[src/rtl/instr_mem_loader_pkg.sv]
// Shared definitions for the instruction-memory loader: state encoding,
// framing constants and the header length check.
package instr_mem_loader_pkg;

    typedef enum logic [2:0] {
        ST_IDLE,
        ST_LEN_LO,
        ST_LEN_HI,
        ST_DATA,
        ST_WRITE,
        ST_DONE,
        ST_ERROR
    } loader_state_t;

    // Length header is two bytes, little-endian word count
    localparam int HEADER_BYTES   = 2;
    // Program bytes packed into each 32-bit instruction word
    localparam int BYTES_PER_WORD = 4;

    // A header is usable only if it names at least one word and fits in memory
    function automatic logic len_ok(input logic [15:0] len, input int max_words);
        return (len != 16'd0) && (int'(len) <= max_words);
    endfunction

endpackage

[src/rtl/instr_mem_loader.sv]
// Streams a length-prefixed program from a byte interface into the
// instruction memory write port, holding the core while the load runs.
module instr_mem_loader
    import instr_mem_loader_pkg::*;
#(
    parameter int WordQuantity = 256,
    parameter int BitSize      = 8
) (
    input  logic        clk,
    input  logic        rst,
    input  logic        start,
    input  logic [7:0]  byte_in,
    input  logic        byte_valid,
    output logic        byte_ready,
    output logic        mem_we,
    output logic [31:0] mem_waddr,
    output logic [31:0] mem_wdata,
    output logic        cpu_hold,
    output logic        done,
    output logic        error
);

    loader_state_t      state;
    loader_state_t      state_next;
    logic [15:0]        count;
    logic [BitSize:0]   word_idx;
    logic [1:0]         byte_cnt;
    logic [23:0]        wdata_buf;
    logic [15:0]        len_full;
    logic               last_word;

    // The high length byte is combined with the stored low byte as it arrives
    assign len_full  = {byte_in, count[7:0]};
    // The word being written now is the final one when its successor index equals the count
    assign last_word = ((32'(word_idx) + 32'd1) == {16'd0, count});

    // State register, synchronous active-low reset
    always_ff @(posedge clk) begin
        if (!rst) state <= ST_IDLE;
        else      state <= state_next;
    end

    // Next-state decode and state-derived handshake/status outputs
    always_comb begin
        state_next = state;
        byte_ready = 1'b0;
        mem_we     = 1'b0;
        cpu_hold   = 1'b1;
        done       = 1'b0;
        error      = 1'b0;
        case (state)
            ST_IDLE: begin
                cpu_hold = 1'b0;
                if (start) state_next = ST_LEN_LO;
            end
            ST_LEN_LO: begin
                byte_ready = 1'b1;
                if (byte_valid) state_next = ST_LEN_HI;
            end
            ST_LEN_HI: begin
                byte_ready = 1'b1;
                if (byte_valid) begin
                    if (len_ok(len_full, WordQuantity)) state_next = ST_DATA;
                    else                                state_next = ST_ERROR;
                end
            end
            ST_DATA: begin
                byte_ready = 1'b1;
                if (byte_valid && (byte_cnt == 2'(BYTES_PER_WORD - 1))) state_next = ST_WRITE;
            end
            ST_WRITE: begin
                // A reset landing on this edge must not let the memory commit the word
                mem_we = rst;
                if (last_word) state_next = ST_DONE;
                else           state_next = ST_DATA;
            end
            ST_DONE: begin
                done     = 1'b1;
                cpu_hold = 1'b0;
                if (start) state_next = ST_LEN_LO;
            end
            ST_ERROR: begin
                error = 1'b1;
                if (start) state_next = ST_LEN_LO;
            end
            default: state_next = ST_IDLE;
        endcase
    end

    // Length capture, byte packing, word counting and the registered write port
    always_ff @(posedge clk) begin
        if (!rst) begin
            count     <= 16'd0;
            word_idx  <= '0;
            byte_cnt  <= 2'd0;
            wdata_buf <= 24'd0;
            mem_waddr <= 32'd0;
            mem_wdata <= 32'd0;
        end else begin
            case (state)
                ST_IDLE, ST_DONE, ST_ERROR: begin
                    if (start) begin
                        count     <= 16'd0;
                        word_idx  <= '0;
                        byte_cnt  <= 2'd0;
                        wdata_buf <= 24'd0;
                    end
                end
                ST_LEN_LO: begin
                    if (byte_valid) count[7:0] <= byte_in;
                end
                ST_LEN_HI: begin
                    if (byte_valid) count[15:8] <= byte_in;
                end
                ST_DATA: begin
                    if (byte_valid) begin
                        byte_cnt <= byte_cnt + 2'd1;
                        case (byte_cnt)
                            2'd0: wdata_buf[7:0]   <= byte_in;
                            2'd1: wdata_buf[15:8]  <= byte_in;
                            2'd2: wdata_buf[23:16] <= byte_in;
                            default: begin
                                mem_waddr <= 32'(word_idx) << 2;
                                mem_wdata <= {byte_in, wdata_buf};
                            end
                        endcase
                    end
                end
                ST_WRITE: begin
                    word_idx <= word_idx + {{BitSize{1'b0}}, 1'b1};
                end
                default: ;
            endcase
        end
    end

endmodule

[config.mk]
export PLATFORM = asap7
export DESIGN_NAME = instr_mem_loader
export DESIGN_NICKNAME = d
export VERILOG_FILES = /design/src/rtl/instr_mem_loader_pkg.sv /design/src/rtl/instr_mem_loader.sv
export SDC_FILE = /design/constraint.sdc
export NUM_CORES = 1
export LEC_CHECK = 0
export ABC_AREA = 1
export BUFFER_PORTS_ARGS = -buffer_cell BUFx2_ASAP7_75t_R
export CAP_MARGIN = 20
export CELL_PAD_IN_SITES_DETAIL_PLACEMENT = 2
export CELL_PAD_IN_SITES_GLOBAL_PLACEMENT = 2
export CORE_ASPECT_RATIO = 0.8
export CORE_UTILIZATION = 40
export CORNER = TC
export DETAILED_ROUTE_END_ITERATION = 12
export GPL_ROUTABILITY_DRIVEN = 0
export GPL_TIMING_DRIVEN = 1
export PLACE_DENSITY_LB_ADDON = 0.1
export SLEW_MARGIN = 15
export SYNTH_ARGS = -nofsm -noshare
export SYNTH_HDL_FRONTEND = slang
export SYNTH_SLANG_ARGS = --single-unit
export TNS_END_PERCENT = 20
[constraint.sdc]
# times in ps, capacitances in fF
create_clock -name clk -period 780 [get_ports clk]
set_input_delay 78 -clock clk [delete_from_list [all_inputs] [get_ports clk]]
set_output_delay 78 -clock clk [all_outputs]
set_load 1 [all_outputs]
## Word-level counts from Yosys, hierarchy flattened

Cells that the tools add are included.

| cells by class | value |
|---|---|
| add/subtract/negate cells | 3 |
| $lt $le $gt $ge | 1 |
| equal/unequal tests | 18 |
| mux-type cells | 27 |
| bitwise operators | 1 |
| reduce and logical (&&, ||, !) cells | 22 |

Operators by type and width:

| kind | count |
|---|---|
| $mux 24 | 2 |
| $pmux 24 s2 | 1 |
| $mux 8 | 4 |
| $pmux 8 s2 | 2 |
| $mux 3 | 6 |
| $pmux 9 s2 | 1 |
| $eq 10x16->1 | 1 |
| $le 16x9->1 const B | 1 |
| $mux 16 | 1 |
| $reduce_and 4->1 | 4 |
| $reduce_bool 16->1 | 1 |
| $pmux 3 s5 | 1 |
| $reduce_and 3->1 | 4 |
| $add 9x1->10 const B | 1 |
| $ne 2x2->1 const B | 5 |
| $add 9x1->9 const B | 1 |
| $eq 3x3->1 const B | 3 |
| $mux 9 | 1 |
| $reduce_or 3->1 | 3 |
| $reduce_bool 2->1 | 4 |
| $eq 3x2->1 const B | 2 |
| $ne 2x1->1 const B | 3 |
| $mux 1 | 5 |
| $eq 2x2->1 const B | 2 |
| other kinds (11) | 13 |

| storage, ports and cells | value |
|---|---|
| register bits | 95 |
| bits of input ports | 12 |
| output and inout bits | 69 |
| logic and storage cells | 82 |

## Longest topological paths before layout

Gate-level depths: netlist of the first run.

| depth | value |
|---|---|
| depth in word-level cells | 5 |
| gate-level depth with buffers | 12 |
| depth with buffers taken out | 10 |

## Least setup slack after synthesis of the first run

No wires, ideal clock.

| timing | value |
|---|---|
| path type | register to register |
| start point | register state[0] |
| end point | register wdata_buf[15] |
| library setup time | 21.5 ps |
| data arrival time | 301.9 ps |
| required time | 758.5 ps |
| slack | 456.6 ps |
| stages on the path, launching flop included | 13 |
| buffers on the path | 2 |
| period minus slack after synthesis | 323.4 ps |
| cell sequence | DFFHQNx1 -> INVx2 -> OA21x2 -> BUFx6f -> AO21x1 -> BUFx6f -> NAND2x2 -> NAND2x2 -> OAI21x1 -> INVx6 -> NOR2x2 -> NAND2x1 -> AOI21x1 |

| between the ends | value |
|---|---|
| word-level cells in the longest chain between the ends | 4 |
| elaborated cells between the ends (all ways) | 11 |
| classes of those cells | 6 x eq/ne; 1 x mux; 4 x reduce/logical |

Ends and longest elaborated chain:

| item | RTL line | text |
|---|---|---|
| start, declared | instr_mem_loader.sv:23 | `loader_state_t state;` |
| start signal, assigned | instr_mem_loader.sv:40 | `else state <= state_next;` |
| $eq 3x3->1 / $logic_not 3->1 (equally long branches) | instr_mem_loader.sv:100 | `case (state)` |
| $reduce_or 3->1 (no line) | - |  |
| $ne 2x1->1 (no line) / $reduce_bool 2->1 (equally long branches) | - |  |
| $reduce_and 4->1 (no line) | - |  |
| end signal, assigned | instr_mem_loader.sv:120 | `2'd1: wdata_buf[15:8] <= byte_in;` |
| end, declared | instr_mem_loader.sv:28 | `logic [23:0] wdata_buf;` |

Parallel ways exist; a longest one is shown, timed or not.
A chain may end at the register's enable or synchronous reset.

## Final worst setup path of the first run

| timing | value |
|---|---|
| start point | register state[0] |
| end point | register mem_wdata[8] |

| between the ends | value |
|---|---|
| word-level cells in the longest chain between the ends | 2 |

Ends and longest elaborated chain:

| item | RTL line | text |
|---|---|---|
| $eq 3x2->1 | instr_mem_loader.sv:100 |  |
| $reduce_and 3->1 (no line) | - |  |
| end signal, assigned | instr_mem_loader.sv:124 | `mem_wdata <= {byte_in, wdata_buf};` |
| end, declared | instr_mem_loader.sv:17 | `output logic [31:0] mem_wdata,` |

No other way between the ends.

==> impl_results.md, run 1 <==
- CP Capture Type: flop
- Drt wl/cell: 2.13 microns
- Total gr overflow: 0
- Hold Violations, Final: 0
- Number of distinct library cells after synthesis: 30
- Root Buffer: BUFx4
- Max Freq: 2.11 GHz
- Crit-path max FO: 42
- Fillers: 1241
- Core Area: between 150 and 200 sq um
- Syn_area_per_cell: between 0.1 and 0.15 sq um
- Area of the multi-input gates: 38.2 sq um
- Crit path max-delay family: buffers and inverters
- Final wirelength: 1620 microns
- Slew Viols, Final: 0
- IO Count: 81
- Share of layout cells above drive strength 1: 32.0%
- Post-route ant nets: 0
- Final cycle utilization of the critical path: between 60% and 70%
- Vias after detailed routing: 4996
- Most frequent cells in the layout: INVx1 (102), DFFHQNx1 (95), OA21x2 (87)
- Setup_tns: 0 ps
- Register area share after synthesis: 36.6%
- Min Tclk post-route: 474 ps
- Max transition margin: between 20% and 30%
- Worst path buffer plus inverter count: 3
- Hold WC Path Type: in2reg
- Clock latency on the worst-skew pair: 69 ps
- Most common cell after layout, fill and taps aside: INVx1
- Row count: 45
- Crit path largest cell delay: 91 ps
- H-Tree Depth: 3
- Leak pwr: 77.2 nW
- CTS tree: done
- CP arrival: 539 ps
- Die height: 14.3 microns
- Critical setup path kind: reg2reg
- Dpl ws: approximately 310 ps
- Endpoints failing setup: 0
- DR DRC count: 0
- VDD IR max: 1.45 mV
- First-pass GRT wire length: ~2600 microns
- Ant diodes: 0
- CP startpoint kind: flop
- Initial Util: between 40% and 50%
- Final worst slack: 306 ps
- Number of buffers created by CTS: 9
- Pre-antenna DRT Iters: 3
- Post-Syn Area: 75.7 sq um
- CP max-delay cell: AND2x2
- Overall die width: 17.4 microns
- Worst-path cell chain: INVx2 -> AND3x1 -> AND2x2 -> INVx1 -> BUFx3 -> OA21x2
- Tot GR Track Use: 8.25%
- Hold-fix buffers at CTS: 0
- Final HPWL DP: approximately 1200 microns
- Yosys reg bits: 95
- Largest net degree at the start of global routing: 59
- IO buf count: 57
- Least-Margin Pin Slew: 226 ps
- Max_cap viols: 0
- Area growth, synth to finish: 6.53%
- Worst EP required: 845 ps
- First-iteration detailed-routing DRC count: between 60 and 70
- RSZ-0062 raised after global routing: no
- Final nets: 676
- Setup Skew: 6.31 ps
- Die footprint: around 250 sq um
- DR vias/cell: 6.58
- Post-CTS Setup Bufs: 0
- Status: finished, final reports clean
- Vias in the first global route: 4920
- Pwr dens: 5510 nW/um^2
- Synthesis Warnings: 1
- Synth Instances: 629
- CTS clk-pin slew, worst paths: 31 ps
- Clock sinks: 95
- FF/Latch Area: 27.7 sq um
- Post-CTS Resized: 0
- Worst-case clock buffer depth: 2
[kinds of logic after synthesis]
group | Yosys count | synth area share [%]
simple gates | 158 | 20.3
buf+inv | 164 | 12.8
other cells | 1 | 0.0578
compound gates | 204 | 28.8
flops | 95 | 36.6
xor+xnor | 7 | 1.48
[layout make-up]
cell class                 count  share of cell area [%]
sequential                    95                    34.4
tap                           90                    3.26
clock inverter                 5                   0.850
timing repair buffer          59                    5.37
tie                           23                    1.25
clock buffer                  11                    1.48
multi-input combinational    369                    47.4
inverter                     107                    5.97
[routing by layer]
layer  part of all wire, %  wire length (microns)  track usage (%)
M7                       0                      0                0
M6                       0                      0                0
M5                     1.7                     28             1.51
M4                     6.4                    103             3.01
M3                      42                    686             14.3
M2                      49                    801             21.6
[synth_stat cells, drive strengths merged]
cell,count,area [sq um]
AOI21,44,5.13
OA21,87,8.88
NOR2,34,3.15
AND3,15,1.31
NAND3,11,1.76
TIELO,1,0.0437
BUF,57,4.87
OAI21,39,4.55
OA211,1,0.117
AND2,33,2.89
NAND2,54,4.84
OR3,2,0.175
AND4,2,0.204
NOR3,5,0.802
AOI211,2,0.350
INV,107,4.80
XOR2,7,1.12
DFFHQN,95,27.7
OR2,1,0.0875
OR4,1,0.102
AO21,29,2.54
AO32,2,0.233
[final timing paths]
path | start | slack [ps] | end | depth (start not counted)
hold reg to reg | mem_waddr[2]$_SDFFE_PN0P_ | 53 | mem_waddr[2]$_SDFFE_PN0P_ | 1
hold / removal | byte_in[4] | 38 | mem_wdata[28]$_SDFFE_PN0P_ | 2
setup / recovery | state[0]$_SDFFE_PN0P_ | 306 | mem_wdata[8]$_SDFFE_PN0P_ | 6
setup reg to reg | state[0]$_SDFFE_PN0P_ | 306 | mem_wdata[8]$_SDFFE_PN0P_ | 6
[sequential cells by signal, indices dropped and copies added (netlist names)]
signal,count
wdata_buf,24
word_idx,9
state,3
mem_waddr,9
byte_cnt,2
count,16
mem_wdata,32
[report_power, final]
group	switching [mW]	total [mW]	internal [mW]
combinational	0.120	0.180	0.0599
sequential	0.0129	0.180	0.168
clock	0.0524	0.0837	0.0313
total	0.186	0.444	0.259
[metrics by stage]
stage                     power [mW]  std cells  hold WS, ps  utilization (%)  cell area [sq um]
after floorplan                0.362        651         51.4                -               76.6
after global placement         0.366        743         53.6             42.2               78.7
after detailed placement       0.369        743         55.0             42.2               78.7
after CTS                      0.447        759         37.6             43.3               80.6
after global routing           0.464        759         35.2             43.3               80.6
final                          0.444        759         38.4             43.3               80.6
No activity file was read; power rests on OpenSTA's default activity.
==> run 2, diff against run 1 <==
CORE_UTILIZATION = 34   (was 40)
clock period = 390 ps   (was 780 ps; I/O delays follow)
==> impl_results.md, run 2 (same netlist as run 1, synthesis figures left out) <==
- IO Count: 81 (unchanged)
- Tot GR Track Use: 7.50% (-0.74 points)
- Die height: 15.3 microns (+7.3%)
- Area growth, synth to finish: 8.17%
- Drt wl/cell: 2.17 microns (+1.5%)
- Final cycle utilization of the critical path: 93.0% (+32 points)
- CP startpoint kind: flop
- Post-CTS Resized: 0 (unchanged)
- Leak pwr: 79.2 nW (+2.7%)
- Largest net degree at the start of global routing: 40 (-32%)
- Top flop regs: mem_wdata: 32 flops, wdata_buf: 24 flops, count: 16 flops
- Final HPWL DP: 1290 microns (+4.9%)
- Worst-case clock buffer depth: 2 (unchanged)
- Critical setup path kind: reg2reg
- Pre-antenna DRT Iters: 3 (unchanged)
- Row count: 49 (+8.9%)
- Root Buffer: BUFx4
- Biggest register: mem_wdata
- CTS clk-pin slew, worst paths: 28 ps (-3 ps)
- Max transition margin: 30.7% (+1.3 points)
- Worst-path cell chain: INVx2 -> OA21x2 -> AO21x1 -> NAND2x2 -> NAND2x2 -> OAI21x1 -> INVx6 -> BUFx3 -> OAI21x1 -> AOI21x1
- Worst EP required: 440 ps (-405 ps)
- Overall die width: 18.7 microns (+7.5%)
- Most frequent cells in the layout: INVx1 (102), DFFHQNx1 (95), OA21x2 (87)
- Number of buffers created by CTS: 9 (unchanged)
- IO buf count: 57 (unchanged)
- CP Capture Type: flop
- Share of layout cells above drive strength 1: 33.4% (+1.4 points)
- Finished Cell Area: 81.8 sq um (+1.5%)
- CP arrival: 413 ps (-126 ps)
- Hold WC Path Type: in2reg
- Status: finished, final reports clean
- Total power draw: 0.902 mW (+100%)
- RSZ-0062 raised after global routing: no
- Layout Cells excl Fill: 781 (+2.9%)
- Ant diodes: 0 (unchanged)
- H-Tree Depth: 3 (unchanged)
- Worst path buffer plus inverter count: 3 (unchanged)
- Setup_tns: 0 ps (unchanged)
- Vias after detailed routing: 4995 (-0.020%)
- First-iteration detailed-routing DRC count: 78 (+13%)
- VDD IR max: 3.24 mV (+120%)
- Pwr dens: 11000 nW/um^2 (+100%)
- Inst Count DP: 759 (+2.2%)
- CP max-delay cell: DFFHQNx1
- FF/Latch Area: 27.7 sq um (unchanged)
- Endpoints failing setup: 0 (unchanged)
- Clock sinks: 95 (unchanged)
- Post-CTS Setup Bufs: 0 (unchanged)
- Setup Skew: 4.87 ps (-1.44 ps)
- Final wirelength: 1690 microns (+4.4%)
- Crit-path max FO: 21 (-50%)
- Max_cap viols: 0 (unchanged)
- Total gr overflow: 0 (unchanged)
- Max FFs per register: 32 (unchanged)
- Area of the multi-input gates: 38.2 sq um (unchanged)
- First-pass GRT wire length: 2680 microns (+3.0%)
- Crit path largest cell delay: 77 ps (-14 ps)
- DR DRC count: 0 (unchanged)
- Final nets: 690 (+2.1%)
- Die footprint: 287 sq um (+15%)
- Min Tclk post-route: 363 ps (-111 ps)
- Fillers: 1346 (+8.5%)
- Core Area: 220 sq um (+18%)
- Vias in the first global route: 5128 (+4.2%)
- CTS tree: done
- DR vias/cell: 6.40 (-2.8%)
- Crit path max-delay family: compound AO/OA/AOI/OAI gates
- Post-route ant nets: 0 (unchanged)
- Initial Util: 34.4% (-6.2 points)
- Least-Margin Pin Slew: 222 ps (-4.17 ps)
- Final core occ: 37.2% (-6.1 points)
- Hold Violations, Final: 0 (unchanged)
- Dpl cell area: 79.7 sq um (+1.3%)
- Clock latency on the worst-skew pair: 67 ps (-2 ps)
- Most common cell after layout, fill and taps aside: INVx1
- Slew Viols, Final: 0 (unchanged)
- Max Freq: 2.76 GHz (+31%)
==> run 2: final cells by class <==
type | instances | area share (%)
clock buffers | 14 | 1.89
clock inverters | 2 | 0.178
inverters | 107 | 5.88
multi-input cells | 369 | 46.7
flip-flops and latches | 95 | 33.9
well taps | 98 | 3.49
tie cells | 23 | 1.23
repair buffers | 73 | 6.75
==> run 2: path summary, 6_finish.rpt <==
kind,end,slack (ps),depth (start not counted),startpoint
worst min-delay path,count[14]$_SDFFE_PN0P_,5,3,byte_in[6]
worst max register to register,wdata_buf[20]$_SDFFE_PN0P_,27,10,state[1]$_SDFFE_PN0P_
worst min register to register,mem_waddr[2]$_SDFFE_PN0P_,53,1,mem_waddr[2]$_SDFFE_PN0P_
worst max-delay path,wdata_buf[20]$_SDFFE_PN0P_,27,10,state[1]$_SDFFE_PN0P_
==> run 2: layer usage <==
| layer | wire length [microns] | global-route usage (%) | vias to the layer above |
|---|---|---|---|
| M1 | - | - | 2050 |
| M2 | 828 | 18.6 | 2780 |
| M3 | 738 | 14.0 | 131 |
| M4 | 92 | 2.42 | 34 |
| M5 | 32 | 1.66 | 0 |
| M6 | 0 | 0 | 0 |
| M7 | 0 | 0 | - |
==> run 2: timing repair <==
item | CTS | global route
endpoints found under the setup margin | 0 | 0
endpoints found under the hold margin | 0 | 8
hold buffers | 0 | 6
==> run 2: power by group <==
part,switching (mW),leakage (nW),total (mW),internal (mW)
clock network,0.0965,2.05,0.169,0.0727
registers,0.0242,20.9,0.360,0.335
logic,0.246,56.3,0.373,0.127
==> run 2: tightest hold or removal path: stages <==
cell and delay, ps:
BUFx2 23, AOI21x1 14, NOR2x1 12
==> run 2: through the flow <==
step,setup slack (ps),hold slack (ps)
after floorplan,66.6,48.4
after global placement,55.4,53.6
after detailed placement,41.5,53.3
after CTS,31.8,1.06
after global routing,10.2,1.22
final,27.4,4.67
==> run 3, diff against run 2 <==
RECOVER_POWER = 100   (was default)
==> impl_results.md, run 3 (same netlist as run 1, synthesis figures left out) <==
- Worst EP required: 440 ps (about the same)
- Worst-path cell chain: INVx2 -> OA21x2 -> AO21x1 -> NAND2x2 -> NAND2x2 -> OAI21x1 -> INVx6 -> BUFx3 -> OAI21x1 -> AOI21x1
- Core Area: 220 sq um (unchanged)
- Final HPWL DP: 1290 microns (unchanged)
- Crit-path max FO: 21 (unchanged)
- DR vias/cell: 6.40 (unchanged)
- R2R depth: 10 (unchanged)
- Max FFs per register: 32 (unchanged)
- Final core occ: 37.2% (about the same)
- Ant diodes: 0 (unchanged)
- First-pass GRT wire length: 2680 microns (unchanged)
- Endpoints failing setup: 0 (unchanged)
- CP max-delay cell: DFFHQNx1
- Root Buffer: BUFx4
- Setup_tns: 0 ps (unchanged)
- Biggest register: mem_wdata
- Setup crit start: state[1]$_SDFFE_PN0P_
- VDD IR max: 3.24 mV (-0.11%)
- CP startpoint kind: flop
- Hold Violations, Final: 0 (unchanged)
- Pwr dens: 11000 nW/um^2 (+0.16%)
- Pre-antenna DRT Iters: 3 (unchanged)
- Final nets: 690 (unchanged)
- Post-CTS Setup Bufs: 0 (unchanged)
- H-Tree Depth: 3 (unchanged)
- Vias in the first global route: 5128 (unchanged)
- CTS tree: done
- Tot GR Track Use: 7.50% (unchanged)
- Vias after detailed routing: 4995 (unchanged)
- Max transition margin: 30.7% (about the same)
- RSZ-0062 raised after global routing: no
- Critical setup path kind: reg2reg
- Most common cell after layout, fill and taps aside: INVx1
- Largest net degree at the start of global routing: 40 (unchanged)
- Total power draw: 0.903 mW (about the same)
- Area growth, synth to finish: 8.09% (about the same)
- Drt wl/cell: 2.17 microns (about the same)
- Min Tclk post-route: 363 ps (+0.000200 ps)
- Initial Util: 34.4% (unchanged)
- R2R Setup Slk: 27 ps (about the same)
- First-iteration detailed-routing DRC count: 78 (unchanged)
- Setup Skew: 4.87 ps (-0.000190 ps)
- Post-CTS Resized: 0 (unchanged)
- Share of layout cells above drive strength 1: 33.2% (-0.15 points)
- Hold WC Path Type: in2reg
- Crit Reg-Reg Endpoint: wdata_buf[20]$_SDFFE_PN0P_
- Die height: 15.3 microns (unchanged)
- Clock sinks: 95 (unchanged)
- IO Count: 81 (unchanged)
- Reg2reg start: state[1]$_SDFFE_PN0P_
- Max Freq: 2.76 GHz (about the same)
- Final cycle utilization of the critical path: 93.0% (about the same)
- Most frequent cells in the layout: INVx1 (103), DFFHQNx1 (95), OA21x2 (87)
- Max_cap viols: 0 (unchanged)
- Final wirelength: 1690 microns (about the same)
- Clock latency on the worst-skew pair: 67 ps (about the same)
- Fillers: 1349 (+0.22%)
- CP arrival: 413 ps (about the same)
- Slew Viols, Final: 0 (unchanged)
- Top flop regs: mem_wdata: 32 flops, wdata_buf: 24 flops, count: 16 flops
- Hold-fix buffers at CTS: 0 (unchanged)
- Post-route ant nets: 0 (unchanged)
- IO buf count: 57 (unchanged)
- CTS clk-pin slew, worst paths: 28 ps (about the same)
- Overall die width: 18.7 microns (unchanged)
- Least-Margin Pin Slew: 222 ps (+0.00357 ps)
- CP endpoint: wdata_buf[20]$_SDFFE_PN0P_
- Die footprint: 287 sq um (unchanged)
- Crit path largest cell delay: 77 ps (about the same)
- DR DRC count: 0 (unchanged)
- Number of buffers created by CTS: 9 (unchanged)
- Leak pwr: 79.0 nW (-0.28%)
- CP Capture Type: flop
- Worst-case clock buffer depth: 2 (unchanged)
- Total gr overflow: 0 (unchanged)
- Status: finished, final reports clean
- Row count: 49 (unchanged)
## run 3: cell type report
class                           count  area [sq um]  area share, %
Inverter                          107          4.80           5.87
Multi-Input combinational cell    369          38.2           46.8
Tie cell                           23          1.01           1.23
Clock inverter                      2         0.146          0.178
Tap cell                           98          2.86           3.49
Timing Repair Buffer               73          5.48           6.70
Clock buffer                       14          1.55           1.89
Sequential cell                    95          27.7           33.9
## run 3: worst min path at each step
stage,endpoint,startpoint,cells after the start
after floorplan,count[10]$_SDFFE_PN0P_,byte_in[2],2
after CTS,mem_wdata[28]$_SDFFE_PN0P_,byte_in[4],2
after global routing,count[14]$_SDFFE_PN0P_,byte_in[6],3
after detailed placement,mem_waddr[2]$_SDFFE_PN0P_,mem_waddr[2]$_SDFFE_PN0P_,1
after global placement,mem_waddr[2]$_SDFFE_PN0P_,mem_waddr[2]$_SDFFE_PN0P_,1
final,count[14]$_SDFFE_PN0P_,byte_in[6],3
## run 3: worst max-delay path, delay by kind of cell, from the launching register on
kind | cells | cell delay, ps
AO/OA/AOI/OAI | 5 | 123
buffers and inverters | 3 | 99
flip-flops | 1 | 77
AND/OR/NAND/NOR | 2 | 37
## run 3: metrics by stage
stage	std cells	hold slack [ps]	setup WS [ps]	instance area (sq um)
floorplan	651	48.4	66.6	76.6
global placement	759	53.6	55.4	79.7
detailed placement	759	53.3	41.5	79.7
CTS	775	1.06	31.8	81.4
global route	781	1.22	10.2	81.8
finish	781	4.68	27.4	81.8
## run 3: per-layer routing
layer / vias up / track usage, % / wire length [microns]
M1: 2050 / - / -
M2: 2782 / 18.6 / 828
M3: 129 / 14.0 / 739
M4: 34 / 2.42 / 91
M5: 0 / 1.66 / 32
M6: 0 / 0 / 0
M7: - / 0 / 0
## run 3: power by group
group / internal, mW / switching, mW / total (mW)
clock: 0.0727 / 0.0965 / 0.169
combinational: 0.129 / 0.245 / 0.374
sequential: 0.335 / 0.0242 / 0.360
total: 0.537 / 0.366 / 0.903
